<file path="src/rtl/signed_vector_vector_division.sv">
// Three-lane iterative sign-magnitude divider: 28 restoring steps after acceptance, then DONE.
// Operands accepted only in IDLE; the result is held in DONE until out_ready, with no new accept meanwhile.
module signed_vector_vector_division #(
    parameter int SCALAR_WIDTH = 19,
    parameter int FRAC_BITS    = 10,
    parameter int VECTOR_WIDTH = 57
) (
    input  logic                    clk,
    input  logic                    rst,
    input  logic                    in_valid,
    output logic                    in_ready,
    input  logic [VECTOR_WIDTH-1:0] in_vector_1,
    input  logic [VECTOR_WIDTH-1:0] in_vector_2,
    output logic                    out_valid,
    input  logic                    out_ready,
    output logic [VECTOR_WIDTH-1:0] out_vector,
    output logic [2:0]              div_by_zero,
    output logic [2:0]              overflow
);
    localparam int MAG_W = SCALAR_WIDTH - 1;
    localparam int DIV_W = MAG_W + FRAC_BITS;
    localparam int CNT_W = $clog2(DIV_W);
    localparam logic [CNT_W-1:0] LAST_STEP = CNT_W'(DIV_W - 1);

    typedef enum logic [1:0] {IDLE, BUSY, DONE} state_t;

    state_t                      state_q, state_d;
    logic [2:0]                  sign_q, sign_d;
    logic [2:0][DIV_W-1:0]       dividend_q, dividend_d;
    logic [2:0][MAG_W-1:0]       divisor_q, divisor_d;
    logic [2:0][MAG_W-1:0]       rem_q, rem_d;
    logic [2:0][DIV_W-1:0]       quo_q, quo_d;
    logic [CNT_W-1:0]            cnt_q, cnt_d;
    logic [VECTOR_WIDTH-1:0]     out_vec_q, out_vec_d;
    logic [2:0]                  dbz_q, dbz_d;
    logic [2:0]                  ovf_q, ovf_d;

    logic [2:0][MAG_W:0]         rem_shift;
    logic [2:0][MAG_W:0]         rem_diff;
    logic [2:0]                  qbit;
    logic [2:0][MAG_W-1:0]       res_mag;

    always_comb begin
        state_d    = state_q;
        sign_d     = sign_q;
        dividend_d = dividend_q;
        divisor_d  = divisor_q;
        rem_d      = rem_q;
        quo_d      = quo_q;
        cnt_d      = cnt_q;
        out_vec_d  = out_vec_q;
        dbz_d      = dbz_q;
        ovf_d      = ovf_q;
        rem_shift  = '0;
        rem_diff   = '0;
        qbit       = '0;
        res_mag    = '0;

        case (state_q)
            IDLE: begin
                if (in_valid) begin
                    for (int l = 0; l < 3; l++) begin
                        sign_d[l]     = in_vector_1[l*SCALAR_WIDTH + MAG_W]
                                      ^ in_vector_2[l*SCALAR_WIDTH + MAG_W];
                        dividend_d[l] = {in_vector_1[l*SCALAR_WIDTH +: MAG_W], {FRAC_BITS{1'b0}}};
                        divisor_d[l]  = in_vector_2[l*SCALAR_WIDTH +: MAG_W];
                    end
                    rem_d   = '0;
                    quo_d   = '0;
                    cnt_d   = '0;
                    state_d = BUSY;
                end
            end
            BUSY: begin
                for (int l = 0; l < 3; l++) begin
                    rem_shift[l] = {rem_q[l], dividend_q[l][DIV_W-1]};
                    rem_diff[l]  = rem_shift[l] - {1'b0, divisor_q[l]};
                    qbit[l]      = (rem_shift[l] >= {1'b0, divisor_q[l]});
                    rem_d[l]     = qbit[l] ? rem_diff[l][MAG_W-1:0] : rem_shift[l][MAG_W-1:0];
                    quo_d[l]     = (quo_q[l] << 1) | DIV_W'(qbit[l]);
                    dividend_d[l] = dividend_q[l] << 1;
                end
                cnt_d = cnt_q + CNT_W'(1);
                if (cnt_q == LAST_STEP) begin
                    // Zero divisor takes priority: its all-ones quotient must not raise overflow.
                    for (int l = 0; l < 3; l++) begin
                        dbz_d[l] = 1'b0;
                        ovf_d[l] = 1'b0;
                        if (divisor_q[l] == '0) begin
                            res_mag[l] = '1;
                            dbz_d[l]   = 1'b1;
                        end else if (quo_d[l][DIV_W-1:MAG_W] != '0) begin
                            res_mag[l] = '1;
                            ovf_d[l]   = 1'b1;
                        end else begin
                            res_mag[l] = quo_d[l][MAG_W-1:0];
                        end
                        out_vec_d[l*SCALAR_WIDTH +: SCALAR_WIDTH] = {sign_q[l], res_mag[l]};
                    end
                    state_d = DONE;
                end
            end
            DONE: begin
                if (out_ready) begin
                    state_d = IDLE;
                end
            end
            default: state_d = IDLE;
        endcase
    end

    always_ff @(posedge clk or posedge rst) begin
        if (rst) begin
            state_q    <= IDLE;
            sign_q     <= '0;
            dividend_q <= '0;
            divisor_q  <= '0;
            rem_q      <= '0;
            quo_q      <= '0;
            cnt_q      <= '0;
            out_vec_q  <= '0;
            dbz_q      <= '0;
            ovf_q      <= '0;
        end else begin
            state_q    <= state_d;
            sign_q     <= sign_d;
            dividend_q <= dividend_d;
            divisor_q  <= divisor_d;
            rem_q      <= rem_d;
            quo_q      <= quo_d;
            cnt_q      <= cnt_d;
            out_vec_q  <= out_vec_d;
            dbz_q      <= dbz_d;
            ovf_q      <= ovf_d;
        end
    end

    assign in_ready    = (state_q == IDLE) & ~rst;
    assign out_valid   = (state_q == DONE);
    assign out_vector  = out_vec_q;
    assign div_by_zero = dbz_q;
    assign overflow    = ovf_q;
endmodule
</file>
<file path="config.mk">
export PLATFORM = asap7
export DESIGN_NAME = signed_vector_vector_division
export DESIGN_NICKNAME = d
export VERILOG_FILES = /design/src/rtl/signed_vector_vector_division.sv
export SDC_FILE = /design/constraint.sdc
export NUM_CORES = 1
export LEC_CHECK = 0
export ABC_AREA = 0
export BUFFER_PORTS_ARGS = -buffer_cell BUFx2_ASAP7_75t_R
export CELL_PAD_IN_SITES_DETAIL_PLACEMENT = 0
export CELL_PAD_IN_SITES_GLOBAL_PLACEMENT = 2
export CORE_MARGIN = 1
export CORE_UTILIZATION = 30
export CORNER = WC
export DETAILED_ROUTE_END_ITERATION = 8
export HOLD_SLACK_MARGIN = 5.0
export PLACE_DENSITY = 0.66
export SKIP_CTS_REPAIR_TIMING = 1
export SLEW_MARGIN = 30
export SYNTH_ARGS = -nofsm -noshare
export SYNTH_HDL_FRONTEND = slang
export SYNTH_SLANG_ARGS = --single-unit
</file>
<file path="constraint.sdc">
# times in ps, capacitances in fF
create_clock -name clk -period 2630 [get_ports clk]
set_clock_uncertainty 10 [all_clocks]
set_input_delay 131.5 -clock clk [delete_from_list [all_inputs] [get_ports clk]]
set_output_delay 131.5 -clock clk [all_outputs]
set_load 1 [all_outputs]
</file>
==> metrics.yaml, run 1 <==
floorplan:
  die_area_um2: 993
  fp.dieH_um: 31.5
  ios: 183
  initial_core_util: 0.301
  rows: 109
  core_area_um2: 868
  die_w_um: 31.5
timing:
  setup_tns_ps: 0
  hold_slack_ps: 18.6
  hold_viol: 0
  setup_viol: 0
  finalCritPeriodShare: 0.269
  relSlewSlack: 0.353
  grt_setup_unrepaired: "no"
  worst_pin_slew_ps: 207
  clock.fmax_mhz: 1410
  maxSlewViolCount: 0
  layout_min_cycle_time_ps: 707
drt:
  first_pass_iters: 4
  drc: 0
  first_iter_violations: 489
  wl_per_cell_um: 2.46
  ant_nets: 0
  vias: 17400
  m2Wirelength_mm: 2.50
  wl_m4_um: 322
  route.m3.wl_mm: 2.85
  wl_mm: 5.85
  via_per_inst: 7.31
final_layout:
  final_nets: 2211
  area_growth_pct: 15.2
  fin_cells: 2378
  drive_above_1_share: 0.314
  n_fill_cell: 4150
  post-route-util: 0.347
  n_antenna_cell: 0
  layout_common_cells: "DFFASRHQNx1, TIEHIx1, BUFx2, INVx1, NAND2x1"
global_routing:
  grt_first_pass_wirelength_mm: 9.01
  grt_max_degree: 81
  overflow: 0
  grt_pass1_vias: 15800
  track_usage: 0.0693
synthesis:
  async_flop_share: 1.00
  syn-cell-area_um2: 261
  yosysSeqAreaShare: 0.458
  synth_cells: 1682
  ys.flop_type: "DFFASRHQNx1"
  avgSynthCellArea_um2: 0.155
  synth.distinct_cells: 48
  ys_ff_latch: 316
  yosys_warnings: 1
min_path:
  min_path_type: "in2reg"
power_and_ir_drop:
  powerDensity_mw_per_mm2: 2580
  internal_power_w: 0.000471
  leakagePower_nw: 2710
  swShare: 0.390
  netSwitchingPower_w: 0.000303
  p_comb_frac: 0.552
  p_clk_frac: 0.117
  max-vdd-ir-drop_mv: 0.598
  power_frac_seq: 0.331
  total_power_w: 0.000777
critical_path:
  worstSetupPathType: "reg2reg"
  startpoint_type: "flip-flop"
  endpoint_kind: "flip-flop"
  crit_required_ps: 2718
  worstPathMaxFanout: 17
  crit_arrival_ps: 795
clock_network:
  cts_made_buffers: 21
  clock_sinks: 316
  clkTransAtPathRegs_ps: 22
  cts_tree: "done"
  clockBufferDepth: 3
  cts-root-buf: "BUFx8"
  cts_max_level: 1
  clk_latency_ps: 136
job:
  cap_violations: 0
placed_design:
  hpwlAfterDp_mm: 4.13
  placed_cells: 2325
  numPortBuffers: 182
  gp_congestion: 0.565
run_status:
  status: "finished, final reports clean"
## stage by stage
| stage | instance area (µm²) | setup WS, ps |
|---|---|---|
| 2_1_floorplan | 275 | 617 |
| 3_3_place_gp | 286 | 1926 |
| 3_5_place_dp | 289 | 1927 |
| 4_1_cts | 297 | 1925 |
| 5_1_grt | 301 | 1896 |
| 6_report | 301 | 1923 |
## synthesized netlist by cell type (7+ instances only)
| library cell | n | area [µm²] |
|---|---|---|
| DFFASRHQNx1 | 316 | 120 |
| INVx1 | 158 | 6.91 |
| NAND2x1 | 156 | 13.6 |
| BUFx2 | 131 | 9.55 |
| OA21x2 | 86 | 8.78 |
| OAI22x1 | 86 | 12.5 |
| AND2x2 | 74 | 6.47 |
| OA211x2 | 74 | 8.63 |
| XNOR2x2 | 69 | 11.1 |
| AOI21x1 | 61 | 7.12 |
| AO21x1 | 56 | 4.90 |
| AO32x1 | 56 | 6.53 |
| AOI22x1 | 56 | 8.16 |
| AND4x1 | 33 | 3.37 |
| NAND3x1 | 28 | 4.49 |
| AND3x1 | 27 | 2.36 |
| MAJx2 | 26 | 3.41 |
| BUFx3 | 23 | 2.01 |
| OR3x1 | 23 | 2.01 |
| XOR2x2 | 16 | 2.57 |
| AO22x1 | 14 | 1.84 |
| OAI21x1 | 13 | 1.52 |
| OR2x2 | 12 | 1.05 |
| AO221x1 | 11 | 1.60 |
| NOR2x1 | 9 | 0.787 |
| INVx2 | 8 | 0.467 |
| BUFx6f | 7 | 1.02 |
## layer usage
metal	global-route usage	share of wire	vias up
M1	-	-	6352
M2	0.172	0.43	10200
M3	0.141	0.49	692
M4	0.0130	0.055	137
M5	0.0120	0.029	2
M6	0	0	0
M7	0	0	-
## worst paths after layout
kind / start / end / slack (ps) / cells after the start
max: rem_q[19] / rem_q[24] / 1923 / 9
min: in_vector_1[38] / dividend_q[66] / 19 / 3
max reg2reg: rem_q[19] / rem_q[24] / 1923 / 9
min reg2reg: quo_q[79] / quo_q[80] / 70 / 1
max in group asynchronous: rst / dividend_q[23] / 2204 / 9
min in group asynchronous: rst / divisor_q[4] / 29 / 3
## worst max-delay path: stages, from the launching register on
cell         delay (ps)
DFFASRHQNx1         111
INVx1                58
NAND2x1              34
OA211x2              65
OR4x1                79
NAND2x2              36
AO21x1               81
BUFx2               106
AO21x1               45
AO32x1               36
## registers in the layout, summed over array words and instances, names as in the netlist
name,cells
cnt_q,5
div_by_zero,3
dividend_q,54
divisor_q,54
out_vector,57
overflow,3
quo_q,81
rem_q,54
sign_q,3
state_q,2
## kinds of logic (layout without fill, tap and decap cells)
family                     count (synthesis)  in the layout  share of synthesized area
and+or+nand+nor                          377            377                      0.138
DFF                                      316            316                      0.458
AOI/OAI and AO/OA                        539            539                      0.255
buffers and inverters                    329            437                     0.0771
xor gates and xnor gates                  91             91                     0.0562
other                                      1            316                   0.000167
adders and majority gates                 29             29                     0.0154
## power by group through the flow
stage	logic [W]	clock network, W	registers (W)
after global placement	0.000416	0	0.000260
after global routing	0.000452	0.0000971	0.000262
after CTS	0.000424	0.0000936	0.000258
after detailed placement	0.000423	0	0.000260
after floorplan	0.000416	0	0.000243
final	0.000429	0.0000909	0.000257
## area by class of cell
cell class	count	area, µm²	area share
inverter	167	7.52	0.0250
sequential	316	120	0.398
clock inverter	10	1.01	0.00334
timing repair buffer	232	22.1	0.0735
tap	273	7.96	0.0264
multi-input combinational	1036	121	0.403
tie	316	13.8	0.0459
clock buffer	28	7.41	0.0246
Power figures use the tool's default switching activity.
==> run 2: changes to the inputs <==
--- a/config.mk
+++ b/config.mk
@@ -14,7 +14,7 @@
 export CORNER = WC
 export DETAILED_ROUTE_END_ITERATION = 8
 export HOLD_SLACK_MARGIN = 5.0
-export PLACE_DENSITY = 0.66
+export PLACE_DENSITY = 0.68
 export SKIP_CTS_REPAIR_TIMING = 1
 export SLEW_MARGIN = 30
 export SYNTH_ARGS = -nofsm -noshare
==> constraint.sdc (replaced) <==
# times in ps, capacitances in fF
create_clock -name clk -period 580 [get_ports clk]
set_clock_uncertainty 10 [all_clocks]
set_input_delay 29 -clock clk [delete_from_list [all_inputs] [get_ports clk]]
set_output_delay 29 -clock clk [all_outputs]
set_load 1 [all_outputs]
==> run 2 against run 1 <==
Against the previous run: utilization up 4.4 points; maximum frequency up 23%; routed wire length up 6.0%; register-to-register slack worse by 1900 ps; hold slack worse by 3.2 ps; critical path depth up 2.
==> metrics.yaml, run 2 (synthesis results as in run 1) <==
final_layout:
  post-route-util: 0.391  # +0.0437
  drive_above_1_share: 0.453  # +0.139
  area_growth_pct: 29.7
  layout_common_cells: "BUFx2, DFFASRHQNx1, TIEHIx1, NAND2x1, INVx1"
  largest_register_ff_count: 81  # unchanged
  layout_commonest_cell: "BUFx2"
  n_antenna_cell: 0  # unchanged
  final_nets: 2740  # +24%
  regMostFlops: "quo_q"
power_and_ir_drop:
  powerDensity_mw_per_mm2: 11000  # +330%
  leakagePower_nw: 3200  # +18%
  total_power_w: 0.00374  # +380%
  max-vdd-ir-drop_mv: 2.90  # +390%
placed_design:
  gp_congestion: 0.567  # +0.32%
  hpwlAfterDp_mm: 4.32  # +4.5%
  numPortBuffers: 182  # unchanged
floorplan:
  initial_core_util: 0.301  # unchanged
  fp.dieH_um: 31.5  # unchanged
  ios: 183  # unchanged
  die_area_um2: 993  # unchanged
  die_w_um: 31.5  # unchanged
  core_area_um2: 868  # unchanged
  rows: 109  # unchanged
timing:
  worst_pin_slew_ps: 199  # -8.44 ps
  layout_min_cycle_time_ps: 574  # -133 ps
  setup_viol: 0  # unchanged
  relSlewSlack: 0.380  # +0.0264
  hold_viol: 0  # unchanged
  finalCritPeriodShare: 0.990  # +0.721
  clock.fmax_mhz: 1740  # +23%
  maxSlewViolCount: 0  # unchanged
  grt_setup_unrepaired: "yes"
critical_path:
  startpoint_type: "flip-flop"
  crit_required_ps: 669  # -2049 ps
  worstSetupPathType: "reg2reg"
  crit_arrival_ps: 663  # -132 ps
  endpoint_kind: "flip-flop"
  worstPathMaxFanout: 3  # -14
drt:
  via_per_inst: 6.76  # -7.5%
  first_pass_iters: 4  # unchanged
  ant_nets: 0  # unchanged
  wl_mm: 6.20  # +6.0%
  wl_per_cell_um: 2.13  # -13%
  vias: 19700  # +13%
  first_iter_violations: 562  # +15%
  drc: 0  # unchanged
clock_network:
  cts_made_buffers: 21  # unchanged
  cts_tree: "done"
  clockBufferDepth: 3  # unchanged
  cts_max_level: 1  # unchanged
  cts-root-buf: "BUFx8"
  clk_latency_ps: 135  # about the same
  clkTransAtPathRegs_ps: 21  # about the same
  clock_sinks: 316  # unchanged
run_status:
  status: "finished, final reports clean"
global_routing:
  grt_max_degree: 86  # +6.2%
  overflow: 0  # unchanged
  track_usage: 0.0705  # +0.00125
  grt_first_pass_wirelength_mm: 9.17  # +1.7%
  grt_pass1_vias: 16400  # +3.9%
min_path:
  min_path_type: "in2reg"
job:
  cap_violations: 0  # unchanged
run 2: cell types whose count changed in the layout (fill, tap and decap cells not counted), moves of 2 or more:
cell and delta:
AND2x2 -2, AND2x4 +2, BUFx10 -3, BUFx16f -7, BUFx2 +517, BUFx3 +12, BUFx6f +7, BUFx8 +3
INVx1 -2, INVx2 +2
run 2: worst max-delay path: stages, from the launching register on:
cell         delay, ps
DFFASRHQNx1         92
INVx1               27
AND2x2              35
FAx1                32
MAJx2               55
AO221x1             57
AO31x2              35
AO21x1              42
AO21x1              39
XOR2x2              54
AO21x1              28
AO32x1              35
run 2: layer usage:
layer  share of wire  GRT usage  wire [µm]
M6                 0          0          0
M7                 0          0          0
M4             0.054     0.0132        332
M3              0.51      0.144       3140
M2              0.41      0.171       2560
M5             0.027     0.0153        170
run 2: area by class of cell:
cell class / count / area (µm²)
Clock buffer: 29 / 7.68
Clock inverter: 9 / 1.14
Fill cell: 4344 / 529
Inverter: 167 / 7.68
Multi-Input combinational cell: 1037 / 122
Sequential cell: 316 / 120
Tap cell: 273 / 7.96
Tie cell: 316 / 13.8
Timing Repair Buffer: 760 / 59.2
run 2: worst paths after layout:
path	cells past startpoint	slack, ps	startpoint	endpoint
worst max-delay path	11	6	divisor_q[36]	rem_q[50]
worst min-delay path	6	15	in_vector_1[36]	dividend_q[55]
worst max register to register	11	6	divisor_q[36]	rem_q[50]
worst min register to register	1	71	dividend_q[53]	dividend_q[53]
max in group asynchronous	8	384	rst	dividend_q[16]
min in group asynchronous	6	19	rst	dividend_q[53]
run 2: power breakdown:
group	switching, W	internal (W)	total [W]
combinational	0.00101	0.00120	0.00221
clock	0.000192	0.000225	0.000417
sequential	0.000236	0.000872	0.00111
run 2: through the flow:
step	TNS (ps)	hold slack, ps	worst slack [ps]	area (µm²)	instances
6_report	0	15.4	6.09	339	2907
5_1_grt	-49.9	7.10	-14.9	339	2907
4_1_cts	-2.10	-96.6	-2.10	306	2478
3_5_place_dp	0	53.5	1.36	297	2440
3_3_place_gp	0	52.5	5.93	296	2438
2_1_floorplan	-381	23.5	-49.1	276	1997
==> run 3: changes to the inputs <==
--- a/config.mk
+++ b/config.mk
@@ -15,6 +15,7 @@
 export DETAILED_ROUTE_END_ITERATION = 8
 export HOLD_SLACK_MARGIN = 5.0
 export PLACE_DENSITY = 0.68
+export REMOVE_ABC_BUFFERS = 1
 export SKIP_CTS_REPAIR_TIMING = 1
 export SLEW_MARGIN = 30
 export SYNTH_ARGS = -nofsm -noshare
==> run 3 against run 2 <==
Against the previous run: the run now ends with negative setup slack unresolved; sequential power about the same; die area unchanged; sequential cell count unchanged; cell area decreased by 0.68%; largest cell class unchanged; register-to-register slack got worse by 14 ps; final cell count unchanged; largest power group unchanged; critical path type unchanged; worst setup slack got worse by 14 ps; hold slack improved by 2.8 ps; routed wire length decreased by 4.9%; utilization decreased by 0.27 points; critical path depth unchanged; first-iteration DRC count decreased by 3.4%.
==> metrics.yaml, run 3 (synthesis results as in run 1) <==
run_status:
  status: "complete, but fails checks"
  violations: "negative setup slack"
timing:
  relSlewSlack: 0.315  # -0.0644
  hold_viol: 0  # unchanged
  setup_slack_ps: -7.77  # -13.9 ps
  clock.fmax_mhz: 1700  # -2.4%
  layout_min_cycle_time_ps: 588  # +13.9 ps
  maxSlewViolCount: 0  # unchanged
  setup_viol: 1  # +1
  grt_setup_unrepaired: "yes"
  finalCritPeriodShare: 1.01  # +0.0239
  worst_pin_slew_ps: 219  # +20.6 ps
drt:
  first_iter_violations: 543  # -3.4%
  wl_per_cell_um: 2.03  # -4.9%
  vias: 19200  # -2.2%
  ant_nets: 0  # unchanged
  wl_mm: 5.90  # -4.9%
  drc: 0  # unchanged
  first_pass_iters: 4  # unchanged
  via_per_inst: 6.61  # -2.2%
min_path:
  hold_end: "dividend_q[71]"
  holdPathStages: 7  # +1
  min_path_type: "in2reg"
  hold_start: "in_vector_1[43]"
floorplan:
  initial_core_util: 0.301  # unchanged
  ios: 183  # unchanged
  die_w_um: 31.5  # unchanged
  core_area_um2: 868  # unchanged
  die_area_um2: 993  # unchanged
  fp.dieH_um: 31.5  # unchanged
  rows: 109  # unchanged
clock_network:
  clk_latency_ps: 136  # about the same
  cts-root-buf: "BUFx8"
  clockBufferDepth: 3  # unchanged
  clkTransAtPathRegs_ps: 23  # +2 ps
  cts_max_level: 1  # unchanged
  cts_tree: "done"
  cts_made_buffers: 21  # unchanged
  clock_sinks: 316  # unchanged
critical_path:
  ff2ff_setup_slack_ps: -8  # -14 ps
  reg2reg_depth: 11  # unchanged
  r2r_start: "divisor_q[0]"
  crit_top_cell: "AO32x1"
  cpMaxStageDelayCell: "DFFASRHQNx1"
  cp_top_family: "compound AO/OA/AOI/OAI gates"
  worstPathMaxFanout: 3  # unchanged
  max_stage_delay_ps: 87  # -5 ps
  startpoint_type: "flip-flop"
  worstSetupPathType: "reg2reg"
  cp_num_buf_inv: 1  # unchanged
  path_cells: "INVx1 > AND2x2 > FAx1 > MAJx2 > AO221x1 > AO32x1 > AO211x2 > AO21x1 > XNOR2x2 > OR3x1 > AO32x1"
  endpoint_kind: "flip-flop"
  crit_required_ps: 689  # +19 ps
  r2r-end: "rem_q[16]"
  crit_arrival_ps: 696  # +33 ps
final_layout:
  n_antenna_cell: 0  # unchanged
  drive_above_1_share: 0.452  # about the same
  post-route-util: 0.388  # -0.00267
  layout_commonest_cell: "BUFx2"
  final_nets: 2740  # unchanged
  n_fill_cell: 4325  # -0.44%
  layout_common_cells: "BUFx2, DFFASRHQNx1, TIEHIx1, NAND2x1, INVx1"
  regMostFlops: "quo_q"
  area_growth_pct: 28.8
  largest_register_ff_count: 81  # unchanged
power_and_ir_drop:
  leakagePower_nw: 3150  # -1.7%
  powerDensity_mw_per_mm2: 11000  # about the same
  max-vdd-ir-drop_mv: 3.29  # +13%
job:
  cap_violations: 0  # unchanged
placed_design:
  detailedPlace.worstSlack_ps: -0.936  # -2.29 ps
  numPortBuffers: 182  # unchanged
  hpwlAfterDp_mm: 4.16  # -3.7%
  gp_congestion: 0.550  # -3.0%
global_routing:
  track_usage: 0.0678  # -0.00272
  grt_pass1_vias: 16200  # -1.5%
  grt_max_degree: 72  # -16%
  grt_first_pass_wirelength_mm: 8.87  # -3.2%
  overflow: 0  # unchanged
==> run 3: changes by cell type in the layout (fill, tap and decap cells not counted), sizes merged <==
cell / before / now
AO211: 7 / 6
INV: 175 / 176
==> run 3: worst max-delay path by stage <==
| stage | start | to | slack [ps] | depth (start not counted) |
|---|---|---|---|---|
| 2_1_floorplan | rst | in_ready | -1228 | 2 |
| 3_3_place_gp | divisor_q[0] | rem_q[16] | -1 | 11 |
| 3_5_place_dp | divisor_q[0] | rem_q[16] | -0.9 | 11 |
| 4_1_cts | divisor_q[0] | rem_q[16] | -12 | 11 |
| 5_1_grt | divisor_q[0] | rem_q[16] | -31 | 11 |
| 6_report | divisor_q[0] | rem_q[16] | -8 | 11 |
==> run 3: area by class of cell <==
cell class | count | area [µm²] | share of cell area
tie cells | 316 | 13.8 | 0.0411
clock inverters | 10 | 1.12 | 0.00333
well taps | 273 | 7.96 | 0.0236
repair buffers | 761 | 57.2 | 0.170
multi-input cells | 1036 | 122 | 0.361
clock buffers | 28 | 7.67 | 0.0228
inverters | 167 | 7.54 | 0.0224
flip-flops and latches | 316 | 120 | 0.356
==> run 3: power breakdown <==
part	switching, W	internal, W
Combinational	0.000992	0.00120
Sequential	0.000233	0.000873
Clock	0.000192	0.000225
==> run 3: routing by layer <==
layer / up-vias / track usage / routed length, µm
M1: 7410 / - / -
M4: 132 / 0.0149 / 341
M3: 675 / 0.140 / 3000
M5: 0 / 0.0120 / 140
M6: 0 / 0 / 0
M2: 11000 / 0.163 / 2420
M7: - / 0 / 0
==> run 3: per-stage QoR <==
step	power [W]	hold slack, ps	std cells	area (µm²)	TNS, ps
finish	0.00371	18.2	2907	337	-7.77
CTS	0.00361	-98.5	2477	305	-15.6
global route	0.00388	9.16	2907	337	-157
detailed placement	0.00318	51.5	2439	296	-0.936
floorplan	0.00275	23.5	1835	262	-508807
global placement	0.00317	50.9	2439	296	-1.03
==> run 3: worst register-to-register path, stage delays in order, from the launching register on <==
cell and delay, ps:
DFFASRHQNx1 87, INVx1 19, AND2x2 34, FAx1 48, MAJx2 53, AO221x1 45
AO32x1 50, AO211x2 50, AO21x1 32, XNOR2x2 57, OR3x1 45, AO32x1 44
